**src/rtl/base_fifo_sync.sv**
```systemverilog
// Synchronous FIFO, Depth words, standard or first-word-fall-through read; flags registered from next count.
// Define BASE_FIFO_SYNC_ERRFLAG_EN to add sticky Overflow/Underflow outputs.
module base_fifo_sync #(
  parameter int Width          = 8,
  parameter int Depth          = 12,
  parameter int FirstWordFall  = 0,
  parameter int ProgFullValue  = 9,
  parameter int ProgEmptyValue = 2,
  parameter int DataCountWidth = $clog2(Depth + 1)
) (
  input  logic                      Clk,
  input  logic                      ResetN,
  input  logic                      Write,
  input  logic [Width-1:0]          Din,
  input  logic                      Read,
  output logic [Width-1:0]          Dout,
  output logic                      Valid,
  output logic                      Full,
  output logic                      Empty,
  output logic                      ProgFull,
  output logic                      ProgEmpty,
  output logic [DataCountWidth-1:0] DataCount
`ifdef BASE_FIFO_SYNC_ERRFLAG_EN
  ,
  output logic                      Overflow,
  output logic                      Underflow
`endif
);

  localparam int AW = (Depth > 1) ? $clog2(Depth) : 1;
  localparam logic [AW-1:0] LastPtr = AW'(Depth - 1);
  localparam logic [AW-1:0] PtrOne  = AW'(1);
  localparam logic [DataCountWidth-1:0] CntOne   = DataCountWidth'(1);
  localparam logic [DataCountWidth-1:0] CntDepth = DataCountWidth'(Depth);
  localparam logic [DataCountWidth-1:0] CntPf    = DataCountWidth'(ProgFullValue);
  localparam logic [DataCountWidth-1:0] CntPe    = DataCountWidth'(ProgEmptyValue);

  if (Depth < 2 || Depth > 4096) begin : g_bad_depth
    $error("base_fifo_sync: Depth must be within 2..4096");
  end
  if (!(ProgEmptyValue < ProgFullValue && ProgFullValue <= Depth)) begin : g_bad_prog
    $error("base_fifo_sync: need ProgEmptyValue < ProgFullValue <= Depth");
  end

  logic [Width-1:0]          mem_q [Depth];
  logic [AW-1:0]             wptr_q, wptr_d, rptr_q, rptr_d;
  logic [DataCountWidth-1:0] cnt_q, cnt_d;
  logic [Width-1:0]          dout_q, dout_d;
  logic                      valid_q, valid_d;
  logic                      full_q, empty_q, empty_d, pfull_q, pempty_q;
  logic                      wr_en, pop, mem_rd;

  always_comb begin
    wr_en = Write & ~full_q;
    if (FirstWordFall != 0) begin
      // Count includes the output register, so memory holds words iff count exceeds valid.
      pop     = Read & valid_q;
      mem_rd  = (cnt_q != DataCountWidth'(valid_q)) & (~valid_q | pop);
      valid_d = mem_rd | (valid_q & ~pop);
    end else begin
      pop     = Read & ~empty_q;
      mem_rd  = pop;
      valid_d = pop;
    end

    dout_d = mem_rd ? mem_q[rptr_q] : dout_q;

    wptr_d = wptr_q;
    if (wr_en) wptr_d = (wptr_q == LastPtr) ? '0 : wptr_q + PtrOne;
    rptr_d = rptr_q;
    if (mem_rd) rptr_d = (rptr_q == LastPtr) ? '0 : rptr_q + PtrOne;

    cnt_d = cnt_q;
    if (wr_en && !pop)      cnt_d = cnt_q + CntOne;
    else if (!wr_en && pop) cnt_d = cnt_q - CntOne;

    empty_d = (FirstWordFall != 0) ? ~valid_d : (cnt_d == '0);
  end

  // Storage is deliberately left out of reset.
  always_ff @(posedge Clk) begin
    if (wr_en) mem_q[wptr_q] <= Din;
  end

  always_ff @(posedge Clk or negedge ResetN) begin
    if (!ResetN) begin
      wptr_q   <= '0;
      rptr_q   <= '0;
      cnt_q    <= '0;
      dout_q   <= '0;
      valid_q  <= 1'b0;
      full_q   <= 1'b0;
      empty_q  <= 1'b1;
      pfull_q  <= 1'b0;
      pempty_q <= 1'b1;
    end else begin
      wptr_q   <= wptr_d;
      rptr_q   <= rptr_d;
      cnt_q    <= cnt_d;
      dout_q   <= dout_d;
      valid_q  <= valid_d;
      full_q   <= (cnt_d == CntDepth);
      empty_q  <= empty_d;
      pfull_q  <= (cnt_d >= CntPf);
      pempty_q <= (cnt_d <= CntPe);
    end
  end

`ifdef BASE_FIFO_SYNC_ERRFLAG_EN
  logic ovf_q, unf_q;

  // In FWFT mode empty_q tracks ~valid_q, so one term covers both read styles.
  always_ff @(posedge Clk or negedge ResetN) begin
    if (!ResetN) begin
      ovf_q <= 1'b0;
      unf_q <= 1'b0;
    end else begin
      if (Write & full_q) ovf_q <= 1'b1;
      if (Read & empty_q) unf_q <= 1'b1;
    end
  end

  assign Overflow  = ovf_q;
  assign Underflow = unf_q;
`endif

  assign Dout      = dout_q;
  assign Valid     = valid_q;
  assign Full      = full_q;
  assign Empty     = empty_q;
  assign ProgFull  = pfull_q;
  assign ProgEmpty = pempty_q;
  assign DataCount = cnt_q;

endmodule
```
**config.mk**
```make
export PLATFORM = asap7
export DESIGN_NAME = base_fifo_sync
export DESIGN_NICKNAME = d
export VERILOG_FILES = /design/src/rtl/base_fifo_sync.sv
export SDC_FILE = /design/constraint.sdc
export NUM_CORES = 1
export LEC_CHECK = 0
export BUFFER_PORTS_ARGS = -buffer_cell BUFx2_ASAP7_75t_R
export CAP_MARGIN = 10
export CORE_UTILIZATION = 55
export CORNER = BC
export CTS_CLUSTER_DIAMETER = 5
export CTS_CLUSTER_SIZE = 25
export DETAILED_ROUTE_END_ITERATION = 10
export GPL_TIMING_DRIVEN = 0
export MAX_ROUTING_LAYER = M5
export PLACE_DENSITY = 0.77
export SETUP_SLACK_MARGIN = 20.0
export SKIP_LAST_GASP = 1
export SLEW_MARGIN = 20
export SYNTH_ARGS = -nofsm -noshare
export SYNTH_HDL_FRONTEND = slang
export SYNTH_SLANG_ARGS = --single-unit
```
**constraint.sdc**
```tcl
# times in ps, capacitances in fF
create_clock -name Clk -period 167 [get_ports Clk]
set_input_delay 25.05 -clock Clk [delete_from_list [all_inputs] [get_ports Clk]]
set_output_delay 25.05 -clock Clk [all_outputs]
set_load 5 [all_outputs]
```
==> results of run 1 <==
critical path, stage by stage (launching register included):
cell         delay [ps]
DFFASRHQNx1          51
BUFx3                20
AND2x4               18
AND3x4               23
AND3x4               21
BUFx6f               15
BUFx12f              15
NOR2x2                6
AO21x1               12
sequential cells by signal, indices dropped and copies added (netlist names):
name / cells
DataCount: 4
mem_q: 96
ProgFull: 1
Empty: 1
rptr_q: 4
Valid: 1
Dout: 8
Full: 1
wptr_q: 4
ProgEmpty: 1
worst paths after layout:
kind,slack (ps),to,depth (start not counted),start
setup / recovery,-29,mem_q[0][0],8,Full
max in group asynchronous,118,ProgEmpty,4,ResetN
hold reg to reg,45,mem_q[7][6],2,mem_q[7][6]
hold / removal,4,mem_q[3][0],4,Din[0]
min in group asynchronous,6,Full,4,ResetN
setup reg to reg,-29,mem_q[0][0],8,Full
layout by cell type (no fill, tap or decap), drive strengths merged:
cell type  instances
INV               81
OR3               10
NOR2              50
AND3              12
OA21              51
AO21              52
DFFASRHQN         25
OA211             59
AOI21              1
OR5                8
AND2               9
BUF              200
DFFHQN            96
OR4                9
OR2                1
NAND2            103
XNOR2              6
AND4               3
TIEHI             25
cells by family after synthesis:
logic type / count (synthesis) / synth area share (%)
AOI/OAI and AO/OA: 163 / 20.53
xor gates and xnor gates: 6 / 1.179
buffers and inverters: 123 / 9.719
DFF: 121 / 45.92
other: 1 / 0.05360
and+or+nand+nor: 204 / 22.60
layer usage:
| metal | wire, um | vias to the layer above | part of all wire, % | global-route usage (%) |
|---|---|---|---|---|
| M1 | - | 2349 | - | - |
| M2 | 688 | 3465 | 36 | 26.69 |
| M3 | 1034 | 363 | 53 | 26.69 |
| M4 | 179 | 31 | 9.3 | 3.182 |
| M5 | 31 | 0 | 1.6 | 2.543 |
| M6 | 0 | 0 | 0 | - |
| M7 | 0 | - | 0 | - |
final cells by class:
cell class                      instances  area, sq um  area share (%)
Tap cell                               88        2.566           2.312
Tie cell                               25        1.094          0.9854
Multi-Input combinational cell        374        40.27           36.29
Inverter                               78        3.587           3.232
Sequential cell                       121        37.47           33.77
Clock inverter                          3       0.2187          0.1971
Timing Repair Buffer                  126        13.41           12.09
Clock buffer                           29        5.701           5.137
Buffer                                 45        6.648           5.991
stage by stage:
stage          instance area, sq um  total power [mW]  utilization [%]  setup WS, ps
3_3_place_gp                  90.32             5.352            62.58        -35.30
4_1_cts                       108.0             7.350            74.81        -24.20
5_1_grt                       111.0             7.782            76.88        -31.25
6_report                      111.0             7.598            76.88        -29.19
3_5_place_dp                  90.32             5.392            62.58        -35.37
2_1_floorplan                 85.72             5.016                -        -13.63
report_power, final:
part / internal (mW) / switching, mW / total [mW]
sequential: 2.08 / 0.505 / 2.59
clock: 0.952 / 0.458 / 1.41
combinational: 2.06 / 1.54 / 3.60
total: 5.10 / 2.50 / 7.60
timing repair:
item | CTS | global route
gates resized for setup | 86 | 31
endpoints found under the hold margin | 41 | 0
hold buffers | 19 | 0
setup buffers | 51 | 11
endpoints found under the setup margin | 135 | 135
gates cloned | 18 | 0
pin swaps | 26 | 14
==> results.md, run 1 <==
- Core area: 144.3 sq um
- Synth-to-Final Area Change: 35.98%
- Max-cap violations: 0
- Least-Margin Pin Slew: 94.09 ps
- Placed Cells: 758
- Post-route minimum period: 196.2 ps
- Fill cells: 628
- Initial core utilization: 56.54%
- Distinct cells, synth: 27
- Synth area leaders: DFFHQNx1, DFFASRHQNx1, NAND2x1
- Vias: 6,208
- Num CTS Buffers: 17
- Clock buffer depth: 2
- GP Congestion: 0.6582
- First-pass GRT wire length: 2.962 mm
- PortBufs: 28
- Drt total wl: 1.933 mm
- Final WS setup: -29.19 ps
- Outcome: complete, but fails checks
- Die Y: 14.18 um
- TNS Setup: -2583 ps
- Overall Global Routing Usage: 15.94%
- Sequential fraction of the synthesis area: 45.92%
- Vias per cell: 6.983
- Hold Crit Class: primary input to flip-flop
- 1st-iter DRT viols: 124
- Max H-tree Level: 4
- Failing checks: setup timing
- Layout Nets: 800
- CTS tree: built
- RSZ-0062 raised after global routing: true
- DRT Pass-1 Iters: 2
- Leak pwr: 79.77 nW
- Async SR Flop Fraction: 20.66%
- Die ar.: 201.1 sq um
- CP Launch Type: flip-flop
- Final Setup Violations: 115
- Slew HR: 70.60%
- Skew final: 4.076 ps
- Top FF cell, synth: DFFHQNx1
- I/O pin cnt: 29
- Share of the synthesized area in the top cell type: 34.30%
- Mapped Cells: 618
- Die Wd: 14.18 um
- Largest net degree at the start of global routing: 26
- Fin crit share: 117.5%
- Peak supply drop: 18.24 mV
- Total gr overflow: 0
- Routed wire length per instance: 2.174 um
- Mapped cell area: 81.60 sq um
- CP required: 219 ps
- Clock sink count: 121
- Largest area contributor in the netlist: DFFHQNx1
- Final hold vios: 0
- Most instantiated cells after synthesis: NAND2x1, DFFHQNx1, INVx1
- Clock root buffer: BUFx4
- Final Instance Count excl. Fillers: 889
- Row count: 44
- Most common cell in the netlist: NAND2x1
- Fmax achieved: 5097 MHz
- Yosys warnings: 1
- Share of layout cells above drive strength 1: 49.44%
- Antenna Cells: 0
- Drt drc: 0
- Number of synthesized register bits: 121
- Worst skew pair latency: 62 ps
- Fin Hold WS: 3.587 ps
- PwrDens: 68,470 nW/um^2
- Setup crit end kind: flip-flop
- Max-slew violation count: 0
- Critical-path maximum fanout: 5
- Clock transition at the registers of the reported paths: 12 ps
- Synthesized area per cell: 0.1320 sq um
- Crit path DAT: 248 ps
- Antenna-violating nets left: 0
- Number of global-route vias before repair: 5,770
- Critical path class: flip-flop to flip-flop
- DPL Wire Length: 1.187 mm
Power figures use the tool's default switching activity.
==> inputs of run 2 (changes only) <==
--- a/config.mk
+++ b/config.mk
@@ -13,6 +13,7 @@
 export CTS_CLUSTER_SIZE = 25
 export DETAILED_ROUTE_END_ITERATION = 10
 export GPL_TIMING_DRIVEN = 0
+export HOLD_SLACK_MARGIN = 12.0
 export MAX_ROUTING_LAYER = M5
 export PLACE_DENSITY = 0.77
 export SETUP_SLACK_MARGIN = 20.0
@@ -21,3 +22,4 @@
 export SYNTH_ARGS = -nofsm -noshare
 export SYNTH_HDL_FRONTEND = slang
 export SYNTH_SLANG_ARGS = --single-unit
+export TNS_END_PERCENT = 20
==> results.md, run 2 (synthesis results as in run 1) <==
- Outcome: complete, but fails checks (unchanged)
- Failing checks: setup timing (unchanged)
- Share of layout cells above drive strength 1: 43.08% (was 49.44%)
- Slowest-stage cell, CP: DFFASRHQNx1 (unchanged)
- Clock transition at the registers of the reported paths: 13 ps (was 12 ps)
- 1st-iter DRT viols: 155 (was 124)
- Max H-tree Level: 4 (unchanged)
- Placed Cells: 758 (unchanged)
- Leak pwr: 70.38 nW (was 79.77 nW)
- Peak supply drop: 15.93 mV (was 18.24 mV)
- Layout Nets: 772 (was 800)
- Row count: 44 (unchanged)
- DPL Wire Length: 1.180 mm (was 1.187 mm)
- I/O pin cnt: 29 (unchanged)
- PwrDens: 66,810 nW/um^2 (was 68,470 nW/um^2)
- Setup crit end kind: flip-flop (unchanged)
- Crit path DAT: 259 ps (was 248 ps)
- CP Cell Sequence: INVx3, BUFx6f, NAND2x1, OA211x2, OR5x1, OA211x2 (was BUFx3, AND2x4, AND3x4, AND3x4, BUFx6f, BUFx12f, NOR2x2, AO21x1)
- Routed wire length per instance: 2.046 um (was 2.174 um)
- Slew HR: 70.46% (was 70.60%)
- CP required: 222 ps (was 219 ps)
- Clock sink count: 121 (unchanged)
- Max reg flops: 96 (unchanged)
- CP most frequent cell: OA211x2 (was AND3x4)
- First-pass GRT wire length: 2.778 mm (was 2.962 mm)
- Total gr overflow: 0 (unchanged)
- Overall Global Routing Usage: 14.80% (was 15.94%)
- GP Congestion: 0.6289 (was 0.6582)
- Design area: 102.9 sq um (was 111.0 sq um)
- CTS tree: built (unchanged)
- PortBufs: 28 (unchanged)
- Vias: 5,917 (was 6,208)
- Fill cells: 689 (was 628)
- Most frequent cells in the layout: DFFHQNx1, NAND2x1, BUFx2, INVx1, OA211x2 (was DFFHQNx1, NAND2x1, INVx1, OA211x2)
- Power Total: 6.872 mW (was 7.598 mW)
- Post-route minimum period: 203.3 ps (was 196.2 ps)
- Final hold vios: 0 (unchanged)
- Number of global-route vias before repair: 5,513 (was 5,770)
- Largest net degree at the start of global routing: 26 (unchanged)
- Max-cap violations: 0 (unchanged)
- Vias per cell: 6.872 (was 6.983)
- Final Setup Violations: 109 (was 115)
- Clock buffer depth: 2 (unchanged)
- Drt total wl: 1.762 mm (was 1.933 mm)
- Die ar.: 201.1 sq um (unchanged)
- Final Instance Count excl. Fillers: 861 (was 889)
- DRT Pass-1 Iters: 4 (was 2)
- RSZ-0062 raised after global routing: true (unchanged)
- Max-slew violation count: 0 (unchanged)
- Num CTS Buffers: 17 (unchanged)
- Critical-path maximum fanout: 7 (was 5)
- Fmax achieved: 4919 MHz (was 5097 MHz)
- Fin crit share: 121.7% (was 117.5%)
- Top reg by flops: mem_q (unchanged)
- Worst skew pair latency: 63 ps (was 62 ps)
- Fin Hold WS: 15.14 ps (was 3.587 ps)
- CP Launch Type: flip-flop (unchanged)
- Core area: 144.3 sq um (unchanged)
- Antenna-violating nets left: 0 (unchanged)
- Die Wd: 14.18 um (unchanged)
- Commonest non-fill, non-tap cell in the layout: DFFHQNx1 (unchanged)
- Clock root buffer: BUFx4 (unchanged)
- Drt drc: 0 (unchanged)
- Final WS setup: -36.28 ps (was -29.19 ps)
- Synth-to-Final Area Change: 26.05% (was 35.98%)
- Antenna Cells: 0 (unchanged)
- Hold Crit Class: primary input to flip-flop (unchanged)
- DP Area: 89.30 sq um (was 90.32 sq um)
- Skew final: 4.310 ps (was 4.076 ps)
- Die Y: 14.18 um (unchanged)
- Least-Margin Pin Slew: 94.52 ps (was 94.09 ps)
- Slowest stage delay, CP: 57 ps (was 51 ps)
- Initial core utilization: 56.54% (unchanged)
- Critical path class: flip-flop to flip-flop (unchanged)
run 2: cell count changes in the layout (fill, tap and decap cells not counted), moves of 3 or more:
cell / before / now
NOR2x1: 17 / 48
NOR2x2: 33 / 2
BUFx3: 46 / 18
BUFx2: 50 / 77
BUFx6f: 52 / 33
BUFx12f: 14 / 9
AND2x4: 8 / 4
AND2x2: 1 / 4
AND3x1: 7 / 10
AND3x4: 5 / 2
run 2: cell type report:
cell class	count	area, sq um	area share [%]
Buffer	45	5.992	5.826
Clock buffer	27	4.841	4.706
Clock inverter	5	0.3353	0.3260
Inverter	78	3.528	3.430
Multi-Input combinational cell	373	37.89	36.84
Sequential cell	121	37.47	36.43
Tap cell	88	2.566	2.495
Tie cell	25	1.094	1.063
Timing Repair Buffer	99	9.142	8.887
run 2: final timing paths:
path,startpoint,slack [ps],end,cells after the start
setup / recovery,rptr_q[1],-36,Dout[0],6
hold / removal,Din[1],15,mem_q[2][1],5
setup reg to reg,rptr_q[1],-36,Dout[0],6
hold reg to reg,mem_q[4][1],45,mem_q[4][1],2
max in group asynchronous,ResetN,105,Empty,5
min in group asynchronous,ResetN,19,ProgFull,5
run 2: through the flow:
step / util, % / setup TNS, ps / worst slack (ps)
after floorplan: - / -366.3 / -13.63
after detailed placement: 61.87 / -1724 / -36.53
after CTS: 70.66 / -1634 / -32.55
final: 71.26 / -1906 / -36.28
after global routing: 71.26 / -2308 / -36.97
after global placement: 61.87 / -1647 / -35.13
run 2: power by group:
part	switching (mW)	internal, mW	total [mW]
combinational	1.38	1.70	3.08
clock	0.453	0.791	1.24
sequential	0.462	2.08	2.55
total	2.30	4.57	6.87
run 2: what timing repair did:
item	in CTS	in global routing
hold buffers	29	0
pin swaps	18	8
resized for setup	19	13
gates cloned	11	0
endpoints found under the setup margin	134	135
setup buffers	29	2
hold endpoints to repair	110	0
run 2: metal layers:
metal	global-route usage [%]	routed length, um
M2	25.74	659
M3	23.04	890
M4	2.800	166
M5	3.825	46
M6	-	0
M7	-	0
run 2: critical path, delay by kind of cell, from the launching register on:
kind                   cells  cell delay (ps)
AO/OA/AOI/OAI              2               56
buffers and inverters      2               38
flip-flops                 1               57
AND/OR/NAND/NOR            2               42
